**src/rtl/load_store_unit.sv**
```systemverilog
// Byte-addressed load/store front end for a word-wide data_memory: splits straddling
// accesses, merges sub-word stores by read-modify-write, and extends load data.
module load_store_unit #(
   parameter int MEM_WORDS = 64
) (
   input  logic        clk,
   input  logic        reset,
   input  logic        req_valid,
   output logic        req_ready,
   input  logic        req_write,
   input  logic [3:0]  req_mode,
   input  logic [31:0] req_addr,
   input  logic [31:0] req_wdata,
   output logic        resp_valid,
   output logic        resp_fault,
   output logic [31:0] resp_rdata,
   output logic        memory_read,
   output logic        memory_write,
   output logic [3:0]  memory_mode,
   output logic [31:0] address,
   output logic [31:0] write_data,
   input  logic [31:0] read_data
);

   // Handshake: a request is taken when req_valid && req_ready at a posedge;
   // resp_valid is a single-cycle pulse with no backpressure.

   localparam logic [3:0] M_BYTE  = 4'd0;
   localparam logic [3:0] M_HALF  = 4'd1;
   localparam logic [3:0] M_WORD  = 4'd2;
   localparam logic [3:0] M_UBYTE = 4'd3;
   localparam logic [3:0] M_UHALF = 4'd4;

   typedef enum logic [2:0] {
      IDLE, LD_LO, LD_HI, ST_RD_LO, ST_WR_LO, ST_RD_HI, ST_WR_HI, RESP
   } state_t;

   state_t state, next_state;

   logic        write_q, fault_q;
   logic [3:0]  mode_q;
   logic [31:0] addr_q, wdata_q;
   logic [31:0] lo_q, hi_q;

   function automatic logic [2:0] size_of(input logic [3:0] m);
      case (m)
         M_BYTE, M_UBYTE: size_of = 3'd1;
         M_HALF, M_UHALF: size_of = 3'd2;
         default:         size_of = 3'd4;
      endcase
   endfunction

   // Request-side decode, used only at accept time
   logic        accept;
   logic [2:0]  in_size;
   logic        in_split, in_fault;
   logic [31:0] in_word;

   assign accept   = req_valid && req_ready;
   assign in_size  = size_of(req_mode);
   assign in_split = ({1'b0, req_addr[1:0]} + in_size) > 3'd4;
   assign in_word  = {2'b00, req_addr[31:2]};
   assign in_fault = (req_mode > M_UHALF)
                   || (req_write && (req_mode == M_UBYTE || req_mode == M_UHALF))
                   || (in_word >= 32'(MEM_WORDS))
                   || (in_split && (in_word + 32'd1 >= 32'(MEM_WORDS)));

   // Latched-request decode
   logic [1:0]  off;
   logic [2:0]  size;
   logic        split;
   logic [31:0] word_lo, word_hi;
   logic [5:0]  shamt;

   assign off     = addr_q[1:0];
   assign size    = size_of(mode_q);
   assign split   = ({1'b0, off} + size) > 3'd4;
   assign word_lo = {2'b00, addr_q[31:2]};
   assign word_hi = word_lo + 32'd1;
   assign shamt   = {1'b0, off, 3'b000};

   // Merge: only bytes off .. off+size-1 of {hi,lo} take store data
   logic [3:0]  size_mask;
   logic [7:0]  byte_mask;
   logic [63:0] bit_mask, store_data, merged, extracted;

   always_comb begin
      case (size)
         3'd1:    size_mask = 4'h1;
         3'd2:    size_mask = 4'h3;
         default: size_mask = 4'hf;
      endcase
      byte_mask = {4'h0, size_mask} << off;
      bit_mask  = '0;
      for (int i = 0; i < 8; i++) bit_mask[i*8 +: 8] = {8{byte_mask[i]}};
      store_data = {32'h0, wdata_q} << shamt;
      merged     = ({hi_q, lo_q} & ~bit_mask) | (store_data & bit_mask);
      extracted  = {hi_q, lo_q} >> shamt;
   end

   // State register
   always_ff @(posedge clk) begin
      if (reset) state <= IDLE;
      else       state <= next_state;
   end

   // Next-state logic
   always_comb begin
      next_state = state;
      case (state)
         IDLE: begin
            if (accept) begin
               if (in_fault)                                     next_state = RESP;
               else if (!req_write)                              next_state = LD_LO;
               else if (req_mode == M_WORD && req_addr[1:0] == 2'd0) next_state = ST_WR_LO;
               else                                              next_state = ST_RD_LO;
            end
         end
         LD_LO:    next_state = split ? LD_HI : RESP;
         LD_HI:    next_state = RESP;
         ST_RD_LO: next_state = ST_WR_LO;
         ST_WR_LO: next_state = split ? ST_RD_HI : RESP;
         ST_RD_HI: next_state = ST_WR_HI;
         ST_WR_HI: next_state = RESP;
         RESP:     next_state = IDLE;
         default:  next_state = IDLE;
      endcase
   end

   // Request latch and read-data capture
   always_ff @(posedge clk) begin
      if (reset) begin
         write_q <= 1'b0;
         fault_q <= 1'b0;
         mode_q  <= '0;
         addr_q  <= '0;
         wdata_q <= '0;
         lo_q    <= '0;
         hi_q    <= '0;
      end else begin
         if (accept) begin
            write_q <= req_write;
            fault_q <= in_fault;
            mode_q  <= req_mode;
            addr_q  <= req_addr;
            wdata_q <= req_wdata;
         end
         if (state == LD_LO || state == ST_RD_LO) lo_q <= read_data;
         if (state == LD_HI || state == ST_RD_HI) hi_q <= read_data;
      end
   end

   // Output logic; everything held at 0 while reset is asserted
   always_comb begin
      req_ready    = 1'b0;
      resp_valid   = 1'b0;
      resp_fault   = 1'b0;
      resp_rdata   = '0;
      memory_read  = 1'b0;
      memory_write = 1'b0;
      memory_mode  = '0;
      address      = '0;
      write_data   = '0;
      if (!reset) begin
         memory_mode = M_WORD;
         case (state)
            IDLE: req_ready = 1'b1;
            LD_LO, ST_RD_LO: begin
               memory_read = 1'b1;
               address     = word_lo;
            end
            LD_HI, ST_RD_HI: begin
               memory_read = 1'b1;
               address     = word_hi;
            end
            ST_WR_LO: begin
               memory_write = 1'b1;
               address      = word_lo;
               write_data   = merged[31:0];
            end
            ST_WR_HI: begin
               memory_write = 1'b1;
               address      = word_hi;
               write_data   = merged[63:32];
            end
            RESP: begin
               resp_valid = 1'b1;
               resp_fault = fault_q;
               if (!fault_q && !write_q) begin
                  case (mode_q)
                     M_BYTE:  resp_rdata = {{24{extracted[7]}}, extracted[7:0]};
                     M_HALF:  resp_rdata = {{16{extracted[15]}}, extracted[15:0]};
                     M_UBYTE: resp_rdata = {24'h0, extracted[7:0]};
                     M_UHALF: resp_rdata = {16'h0, extracted[15:0]};
                     default: resp_rdata = extracted[31:0];
                  endcase
               end
            end
            default: ;
         endcase
      end
   end

endmodule
```
**config.mk**
```make
export PLATFORM = asap7
export DESIGN_NAME = load_store_unit
export DESIGN_NICKNAME = d
export VERILOG_FILES = /design/src/rtl/load_store_unit.sv
export SDC_FILE = /design/constraint.sdc
export NUM_CORES = 1
export LEC_CHECK = 0
export BUFFER_PORTS_ARGS = -buffer_cell BUFx2_ASAP7_75t_R
export CORE_AREA = 2 2 24.6 24.8
export CORNER = BC
export DETAILED_ROUTE_END_ITERATION = 8
export DIE_AREA = 0 0 26.6 26.8
export HOLD_SLACK_MARGIN = 10.0
export SKIP_LAST_GASP = 1
export SYNTH_ARGS = -nofsm -noshare
export SYNTH_HDL_FRONTEND = slang
export SYNTH_SLANG_ARGS = --single-unit
```
**constraint.sdc**
```tcl
# times in ps, capacitances in fF
create_clock -name clk -period 440 [get_ports clk]
set_input_delay 88 -clock clk [delete_from_list [all_inputs] [get_ports clk]]
set_output_delay 88 -clock clk [all_outputs]
set_load 1 [all_outputs]
```
==> flow_summary.yaml, run 1 <==
global_routing:
  grt-ovfl-total: 0
  grt_pass1_wl_um: 7260
  grt_max_degree: 93
  grt_pass1_vias: 11700
  track_usage_pct: 8.22
critical_path:
  path_delay_family: "simple AND/OR/NAND/NOR gates"
  cp_max_fo: 5
  cp.required_ps: 352
  crit_type: "flip-flop to output pin"
  critPathBufInv: 2
  crit_arrival_ps: 344
  ff2ff_setup_slack_ps: 150
  cp-end-kind: "output pin"
  cpPeakStageDelay_ps: 42
  crit_top_cell: "OR3x1"
  rr_worst_depth: 6
  startpoint_type: "flip-flop"
  slowest_stage: "DFFHQNx2"
  worstPathCellList: "OR4x2 > OR5x2 > OR5x1 > BUFx3 > OR3x2 > OR3x1 > OR3x1 > NAND2x1 > BUFx2"
  worstReg2RegEnd: "hi_q[5]"
  r2r-start: "state[2]"
clock_tree:
  clkSinkCount: 137
  cts_tree: "done"
  cts_inserted_buffers: 17
  clkSlewWorstSetupHoldPaths_ps: 11
  worstSkewPairLatency_ps: 61
  cts-root-buf: "BUFx8"
  postCtsHoldBufs: 0
  h-tree-depth: 4
  clock_path_buffers: 2
pwr:
  power.leakage_nw: 118
  power.total_mw: 2.05
  seq_power_share_pct: 33.3
  swShare_pct: 34.7
  intPower_mw: 1.34
  power_frac_comb_pct: 33.3
  p_sw_mw: 0.713
  ir_drop_mv: 4.77
  pwr_density_cell_mw_per_mm2: 11900
  clkPwrFrac_pct: 33.4
placed_design:
  hpwl_um: 3860
  io_buffer_count: 204
  placed_area_um2: 164
  place_congestion: 0.572
layout:
  antenna-diode-count: 0
  drive_gt1_share_pct: 43.5
  most-common-layout-cells: "BUFx2, NAND2x1, OA211x2"
  layout_commonest_cell: "BUFx2"
  fin_area_um2: 173
  area_delta_synth_final_pct: 14.4
  fin_nets: 1553
worst_hold_path:
  hp-class: "input pin to flip-flop"
  min_path_cells: 2
  worstHoldEndpoint: "wdata_q[4]"
  worstHoldStart: "req_wdata[4]"
detailed_routing:
  viasPerCell: 8.21
  dr.pass1.iters: 4
  wl_per_cell_um: 3.11
  via_count: 13400
  drc: 0
  wirelength_um: 5070
  antenna_left: 0
  drtIter0Drc: 425
sta:
  rsz0062_at_grt: "yes"
  skew_ps: 6.02
  slew_headroom_pct: 38.5
  fmax_ghz: 2.31
  drv_slew: 0
  fin_crit_sh_pct: 98.2
  setup_viol: 0
  final-hold-violation-count: 0
  worstMarginPinSlew_ps: 197
  fin_crit_ps: 432
synthesis:
  ys_seq_area_share_pct: 26.5
  ys.flop_type: "DFFHQNx1"
  syn_area_um2: 151
  synth_seq_cells: 137
  ys_async_sr_fraction_pct: 0
  yosys_warnings: 1
  netlist_instances: 1316
  synth.distinct_cells: 37
  avgSynthCellArea_um2: 0.115
status:
  outcome: "finished, final reports clean"
floorplanning:
  ios: 209
  die_w_um: 26.6
  start_util_pct: 29.9
  rows: 83
  fp.coreArea_um2: 505
  fp.dieH_um: 26.8
  die-area_um2: 713
flow_run:
  max_cap_viol_count: 0
what timing repair did:
item,4_1_cts,5_1_grt
setup endpoints to repair,6,11
cloned,0,0
pin swaps,4,4
setup buffers,6,2
gates resized for setup,2,1
worst max path at each step:
stage / from / end / slack, ps / cells past startpoint
after floorplan: addr_q[4] / address[28] / 47 / 8
after global placement: addr_q[3] / address[28] / 40 / 8
after detailed placement: addr_q[3] / address[28] / 36 / 8
after CTS: addr_q[3] / address[25] / 2 / 9
after global routing: addr_q[3] / address[25] / -3 / 9
final: addr_q[3] / address[25] / 8 / 9
cells by family after synthesis:
group | count (synthesis) | synth area share (%)
compound gates | 535 | 38.5
other cells | 1 | 0.0290
simple gates | 426 | 25.5
flops | 137 | 26.5
xor+xnor | 9 | 0.956
buf+inv | 208 | 8.56
layout make-up:
cell class,instances,area (um^2)
Inverter,82,3.60
Tie cell,4,0.175
Clock buffer,21,6.17
Clock inverter,11,1.66
Tap cell,166,4.84
Timing Repair Buffer,237,18.1
Fill cell,2440,332
Multi-Input combinational cell,970,98.2
Sequential cell,137,40.0
routing by layer:
metal,global-route usage (%),up-vias,routed length [um]
M7,0,-,0
M2,18.2,7272,1870
M6,0,0,0
M4,3.75,130,637
M5,2.64,0,231
M3,15.7,982,2340
M1,-,4990,-
synthesized netlist by cell type (6+ instances only):
cell / count / area [um^2]
AND2x2: 46 / 4.02
AND3x1: 61 / 5.34
AND4x1: 16 / 1.63
AND5x1: 8 / 0.933
AO21x1: 126 / 11.0
AO221x1: 9 / 1.31
AO32x1: 22 / 2.57
AOI211x1: 6 / 1.05
AOI21x1: 13 / 1.52
BUFx2: 124 / 9.04
DFFHQNx1: 137 / 39.9
INVx1: 82 / 3.59
NAND2x1: 187 / 16.4
NOR2x1: 42 / 3.67
OA211x2: 154 / 18.0
OA21x2: 132 / 13.5
OAI21x1: 56 / 6.53
OAI22x1: 10 / 1.46
OR3x1: 35 / 3.06
OR4x1: 10 / 1.02
through the flow:
stage               utilization, %  std cells  hold slack [ps]  TNS [ps]  worst slack [ps]
floorplan                        -       1319             41.5         0              46.7
global placement              32.5       1588             42.7         0              39.6
finish                        34.2       1628             36.7         0              7.84
detailed placement            32.5       1588             42.9         0              36.0
CTS                           34.2       1626             31.6         0              1.67
global route                  34.2       1628             33.7     -4.02             -3.06
power groups by stage:
| stage | logic, mW | registers (mW) | clock network, mW |
|---|---|---|---|
| global route | 0.711 | 0.687 | 0.709 |
| finish | 0.684 | 0.683 | 0.686 |
| detailed placement | 0.673 | 0.696 | 0 |
| floorplan | 0.571 | 0.668 | 0 |
| CTS | 0.678 | 0.682 | 0.693 |
| global placement | 0.669 | 0.695 | 0 |
sequential cells by signal, summed over array words and instances, names as in the netlist:
| signal | count |
|---|---|
| addr_q | 32 |
| lo_q | 32 |
| hi_q | 32 |
| fault_q | 1 |
| wdata_q | 32 |
| state | 3 |
| write_q | 1 |
| mode_q | 4 |
(Power assumes the default switching activity.)
==> run 2: changes to the inputs <==
--- a/config.mk
+++ b/config.mk
@@ -6,10 +6,10 @@
 export NUM_CORES = 1
 export LEC_CHECK = 0
 export BUFFER_PORTS_ARGS = -buffer_cell BUFx2_ASAP7_75t_R
-export CORE_AREA = 2 2 24.6 24.8
+export CORE_AREA = 1.5 1.5 24.1 24.3
 export CORNER = BC
 export DETAILED_ROUTE_END_ITERATION = 8
-export DIE_AREA = 0 0 26.6 26.8
+export DIE_AREA = 0 0 25.6 25.8
 export HOLD_SLACK_MARGIN = 10.0
 export SKIP_LAST_GASP = 1
 export SYNTH_ARGS = -nofsm -noshare
==> flow_summary.yaml, run 2 (synthesized netlist as in run 1, its figures left out) <==
status:
  outcome: "finished, final reports clean"
clock_tree:
  clkSlewWorstSetupHoldPaths_ps: 12
  cts_tree: "done"
  worstSkewPairLatency_ps: 60
  cts_inserted_buffers: 17
  clock_path_buffers: 2
  h-tree-depth: 4
  clkSinkCount: 137
  cts-root-buf: "BUFx8"
  postCtsHoldBufs: 0
floorplanning:
  die_w_um: 25.6
  start_util_pct: 29.5
  fp.dieH_um: 25.8
  rows: 84
  fp.coreArea_um2: 512
  ios: 209
  die-area_um2: 660
global_routing:
  grt-ovfl-total: 0
  track_usage_pct: 8.84
  grt_pass1_vias: 11700
  grt_pass1_wl_um: 7170
  grt_max_degree: 104
placed_design:
  place_congestion: 0.599
  io_buffer_count: 204
  placed_cells_incl_taps: 1590
  dp_slack_ps: 38.1
  hpwl_um: 3740
detailed_routing:
  drtIter0Drc: 331
  wl_per_cell_um: 3.07
  dr.pass1.iters: 4
  wirelength_um: 5000
  drc: 0
  antenna_left: 0
  via_count: 13600
  viasPerCell: 8.36
sta:
  tns_ps: 0
  worst_slack_ps: 6.25
  whs_ps: 39.5
  drv_slew: 0
  setup_viol: 0
  rsz0062_at_grt: "no"
  final-hold-violation-count: 0
  worstMarginPinSlew_ps: 193
  skew_ps: 4.59
  slew_headroom_pct: 39.6
  fin_crit_ps: 434
  fin_crit_sh_pct: 98.6
  fmax_ghz: 2.31
pwr:
  power.leakage_nw: 119
  ir_drop_mv: 4.01
  pwr_density_cell_mw_per_mm2: 12300
layout:
  most-common-layout-cells: "BUFx2, NAND2x1, OA211x2"
  area_delta_synth_final_pct: 14.9
  layout_commonest_cell: "BUFx2"
  fin_nets: 1553
  antenna-diode-count: 0
  final_util_pct: 33.9
  drive_gt1_share_pct: 43.4
  layout.cells.non_filler: 1629
  fillers: 2430
critical_path:
  startpoint_type: "flip-flop"
  crit_type: "flip-flop to output pin"
  crit_arrival_ps: 346
  cp_max_fo: 77
  cp.required_ps: 352
  cp-end-kind: "output pin"
flow_run:
  max_cap_viol_count: 0
worst_hold_path:
  hp-class: "input pin to flip-flop"
run 2: worst paths after layout:
check	cells past startpoint	end	start	slack, ps
min reg2reg	2	write_q	write_q	44
max	6	write_data[21]	addr_q[1]	6
min	2	wdata_q[3]	req_wdata[3]	40
max reg2reg	6	hi_q[3]	state[2]	162
run 2: area by class of cell:
type                            count  area, um^2  area share (%)
Multi-Input combinational cell    970        98.2            56.6
Sequential cell                   137        40.0            23.1
Timing Repair Buffer              237        18.0            10.4
Clock buffer                       25        7.71            4.45
Tap cell                          168        4.90            2.82
Inverter                           82        3.60            2.08
Clock inverter                      6       0.889           0.513
Tie cell                            4       0.175           0.101
run 2: timing repair:
action / 4_1_cts / 5_1_grt
resized for setup: 1 / 1
pin swaps: 4 / 0
endpoints found under the setup margin: 6 / 1
setup buffers: 8 / 0
run 2: power by group:
part           internal, mW  switching (mW)
sequential            0.583          0.0983
combinational         0.336           0.352
clock                 0.518           0.252
total                  1.44           0.702
run 2: per-stage QoR:
| step | area (um^2) | total power, mW |
|---|---|---|
| floorplan | 151 | 1.24 |
| global placement | 164 | 1.37 |
| detailed placement | 164 | 1.37 |
| CTS | 173 | 2.14 |
| global route | 173 | 2.19 |
| finish | 173 | 2.14 |
run 2: critical path, stage by stage (launching register included):
cell      delay, ps
DFFHQNx2         57
BUFx3            52
AND2x2           48
AO221x1          28
AO32x1           27
AND2x2           16
BUFx2            16
run 2: per-layer routing:
layer	up-vias	routed length [um]	track usage [%]
M1	4989	-	-
M2	7433	1830	20.2
M3	1060	2330	16.7
M4	128	686	4.11
M5	4	165	2.36
M6	0	0	0
M7	-	0	0
==> run 3: changes to the inputs <==
--- a/config.mk
+++ b/config.mk
@@ -11,6 +11,7 @@
 export DETAILED_ROUTE_END_ITERATION = 8
 export DIE_AREA = 0 0 25.6 25.8
 export HOLD_SLACK_MARGIN = 10.0
+export PLACE_DENSITY = 0.53
 export SKIP_LAST_GASP = 1
 export SYNTH_ARGS = -nofsm -noshare
 export SYNTH_HDL_FRONTEND = slang
==> flow_summary.yaml, run 3 (synthesized netlist as in run 1, its figures left out) <==
layout:
  seqCellArea_um2: 40.0
  antenna-diode-count: 0
  most-common-layout-cells: "BUFx2, NAND2x1, OA211x2"
  fin_area_um2: 174
  fin_nets: 1558
  drive_gt1_share_pct: 43.7
  area_delta_synth_final_pct: 15.4
  layout_commonest_cell: "BUFx2"
  multi_input_area_um2: 98.2
  fillers: 2556
pwr:
  power.total_mw: 2.17
  seq_power_share_pct: 31.5
  power_frac_comb_pct: 31.4
  clkPwrFrac_pct: 37.1
  swShare_pct: 32.1
  intPower_mw: 1.47
  p_sw_mw: 0.698
  ir_drop_mv: 3.59
  pwr_density_cell_mw_per_mm2: 12500
  power.leakage_nw: 120
clock_tree:
  worstSkewPairLatency_ps: 62
  clkSlewWorstSetupHoldPaths_ps: 11
  cts_inserted_buffers: 17
  cts_tree: "done"
  cts-root-buf: "BUFx8"
  h-tree-depth: 4
  clock_path_buffers: 2
  clkSinkCount: 137
floorplanning:
  fp.dieH_um: 25.8
  ios: 209
  fp.coreArea_um2: 512
  start_util_pct: 29.5
  rows: 84
  die_w_um: 25.6
  die-area_um2: 660
detailed_routing:
  dr.pass1.iters: 4
  dr_wl_m3_um: 2380
  drtIter0Drc: 429
  via_count: 13500
  wl_m2_um: 2010
  route.m4.wl_um: 512
  antenna_left: 0
  wl_per_cell_um: 3.11
  viasPerCell: 8.27
  drc: 0
  wirelength_um: 5080
critical_path:
  crit_top_cell: "OR4x2"
  cp.required_ps: 352
  slowest_stage: "OR5x2"
  crit_type: "flip-flop to output pin"
  ff2ff_setup_slack_ps: 161
  cp_max_fo: 4
  startpoint_type: "flip-flop"
  r2r-start: "state[2]"
  cpPeakStageDelay_ps: 43
  worstPathCellList: "OR4x2 > OR5x2 > OR5x1 > OR4x2 > OR4x1 > AO32x1 > AO22x2 > BUFx2"
  worstReg2RegEnd: "hi_q[4]"
  rr_worst_depth: 5
  crit_arrival_ps: 342
  cp-end-kind: "output pin"
placed_design:
  io_buffer_count: 204
  place_congestion: 0.585
  hpwl_um: 3850
  placed_area_um2: 164
global_routing:
  track_usage_pct: 9.03
  grt_pass1_vias: 11600
  grt_max_degree: 93
  grt_pass1_wl_um: 7230
  grt-ovfl-total: 0
sta:
  skew_ps: 6.72
  worstMarginPinSlew_ps: 189
  rsz0062_at_grt: "no"
  slew_headroom_pct: 41.0
  fin_crit_sh_pct: 97.8
  drv_slew: 0
  fmax_ghz: 2.32
  tns_ps: 0
  final-hold-violation-count: 0
  setup_viol: 0
  fin_crit_ps: 430
worst_hold_path:
  worstHoldStart: "req_wdata[5]"
  worstHoldEndpoint: "wdata_q[5]"
  hp-class: "input pin to flip-flop"
  min_path_cells: 2
status:
  outcome: "finished, final reports clean"
flow_run:
  max_cap_viol_count: 0
[run 3: metrics by stage]
stage                     utilization (%)  setup WS, ps  std cells  hold slack [ps]
after floorplan                         -          46.7       1319             41.5
after global placement               32.1          34.7       1592             42.8
after detailed placement             32.1          33.3       1592             42.6
after CTS                            34.0          1.34       1633             35.1
after global routing                 34.0         0.626       1635             35.3
final                                34.0          9.62       1635             40.4
[run 3: worst max-delay path by stage]
stage	startpoint	end	slack, ps	depth (start not counted)
finish	addr_q[3]	address[28]	10	8
global route	addr_q[5]	address[28]	0.6	8
CTS	addr_q[3]	address[28]	1	8
detailed placement	addr_q[3]	address[28]	33	8
global placement	addr_q[3]	address[28]	35	8
floorplan	addr_q[4]	address[28]	47	8
[run 3: cell type report]
cell class | instances | share of cell area [%]
well taps | 168 | 2.81
tie cells | 4 | 0.100
clock inverters | 6 | 0.351
flip-flops and latches | 137 | 23.0
multi-input cells | 970 | 56.3
repair buffers | 242 | 10.6
inverters | 82 | 2.07
clock buffers | 26 | 4.75
[run 3: critical path: cells and delay by family, from the launching register on]
kind,cells,cell delay (ps)
DFF,1,42
buffers and inverters,1,14
AOI/OAI and AO/OA,2,44
and+or+nand+nor,5,179
[run 3: metal layers]
metal  global-route usage (%)  vias to the layer above  share of wire (%)
M4                       3.25                      144                 10
M2                       20.7                     7533                 39
M3                       17.5                      852                 47
M7                          0                        -                  0
M6                          0                        0                  0
M1                          -                     5000                  -
M5                       2.62                        0                3.5
[run 3: power by group through the flow]
stage	registers [mW]	clock network (mW)	logic, mW
6_report	0.685	0.806	0.682
5_1_grt	0.689	0.831	0.711
4_1_cts	0.684	0.813	0.678
3_5_place_dp	0.698	0	0.671
3_3_place_gp	0.699	0	0.668
2_1_floorplan	0.668	0	0.571
[run 3: timing repair]
item                       CTS  global route
resized for setup            3             0
gates cloned                 0             0
setup endpoints to repair    6             3
hold buffers                 0             0
pin swaps                    3             2
setup buffers                9             2
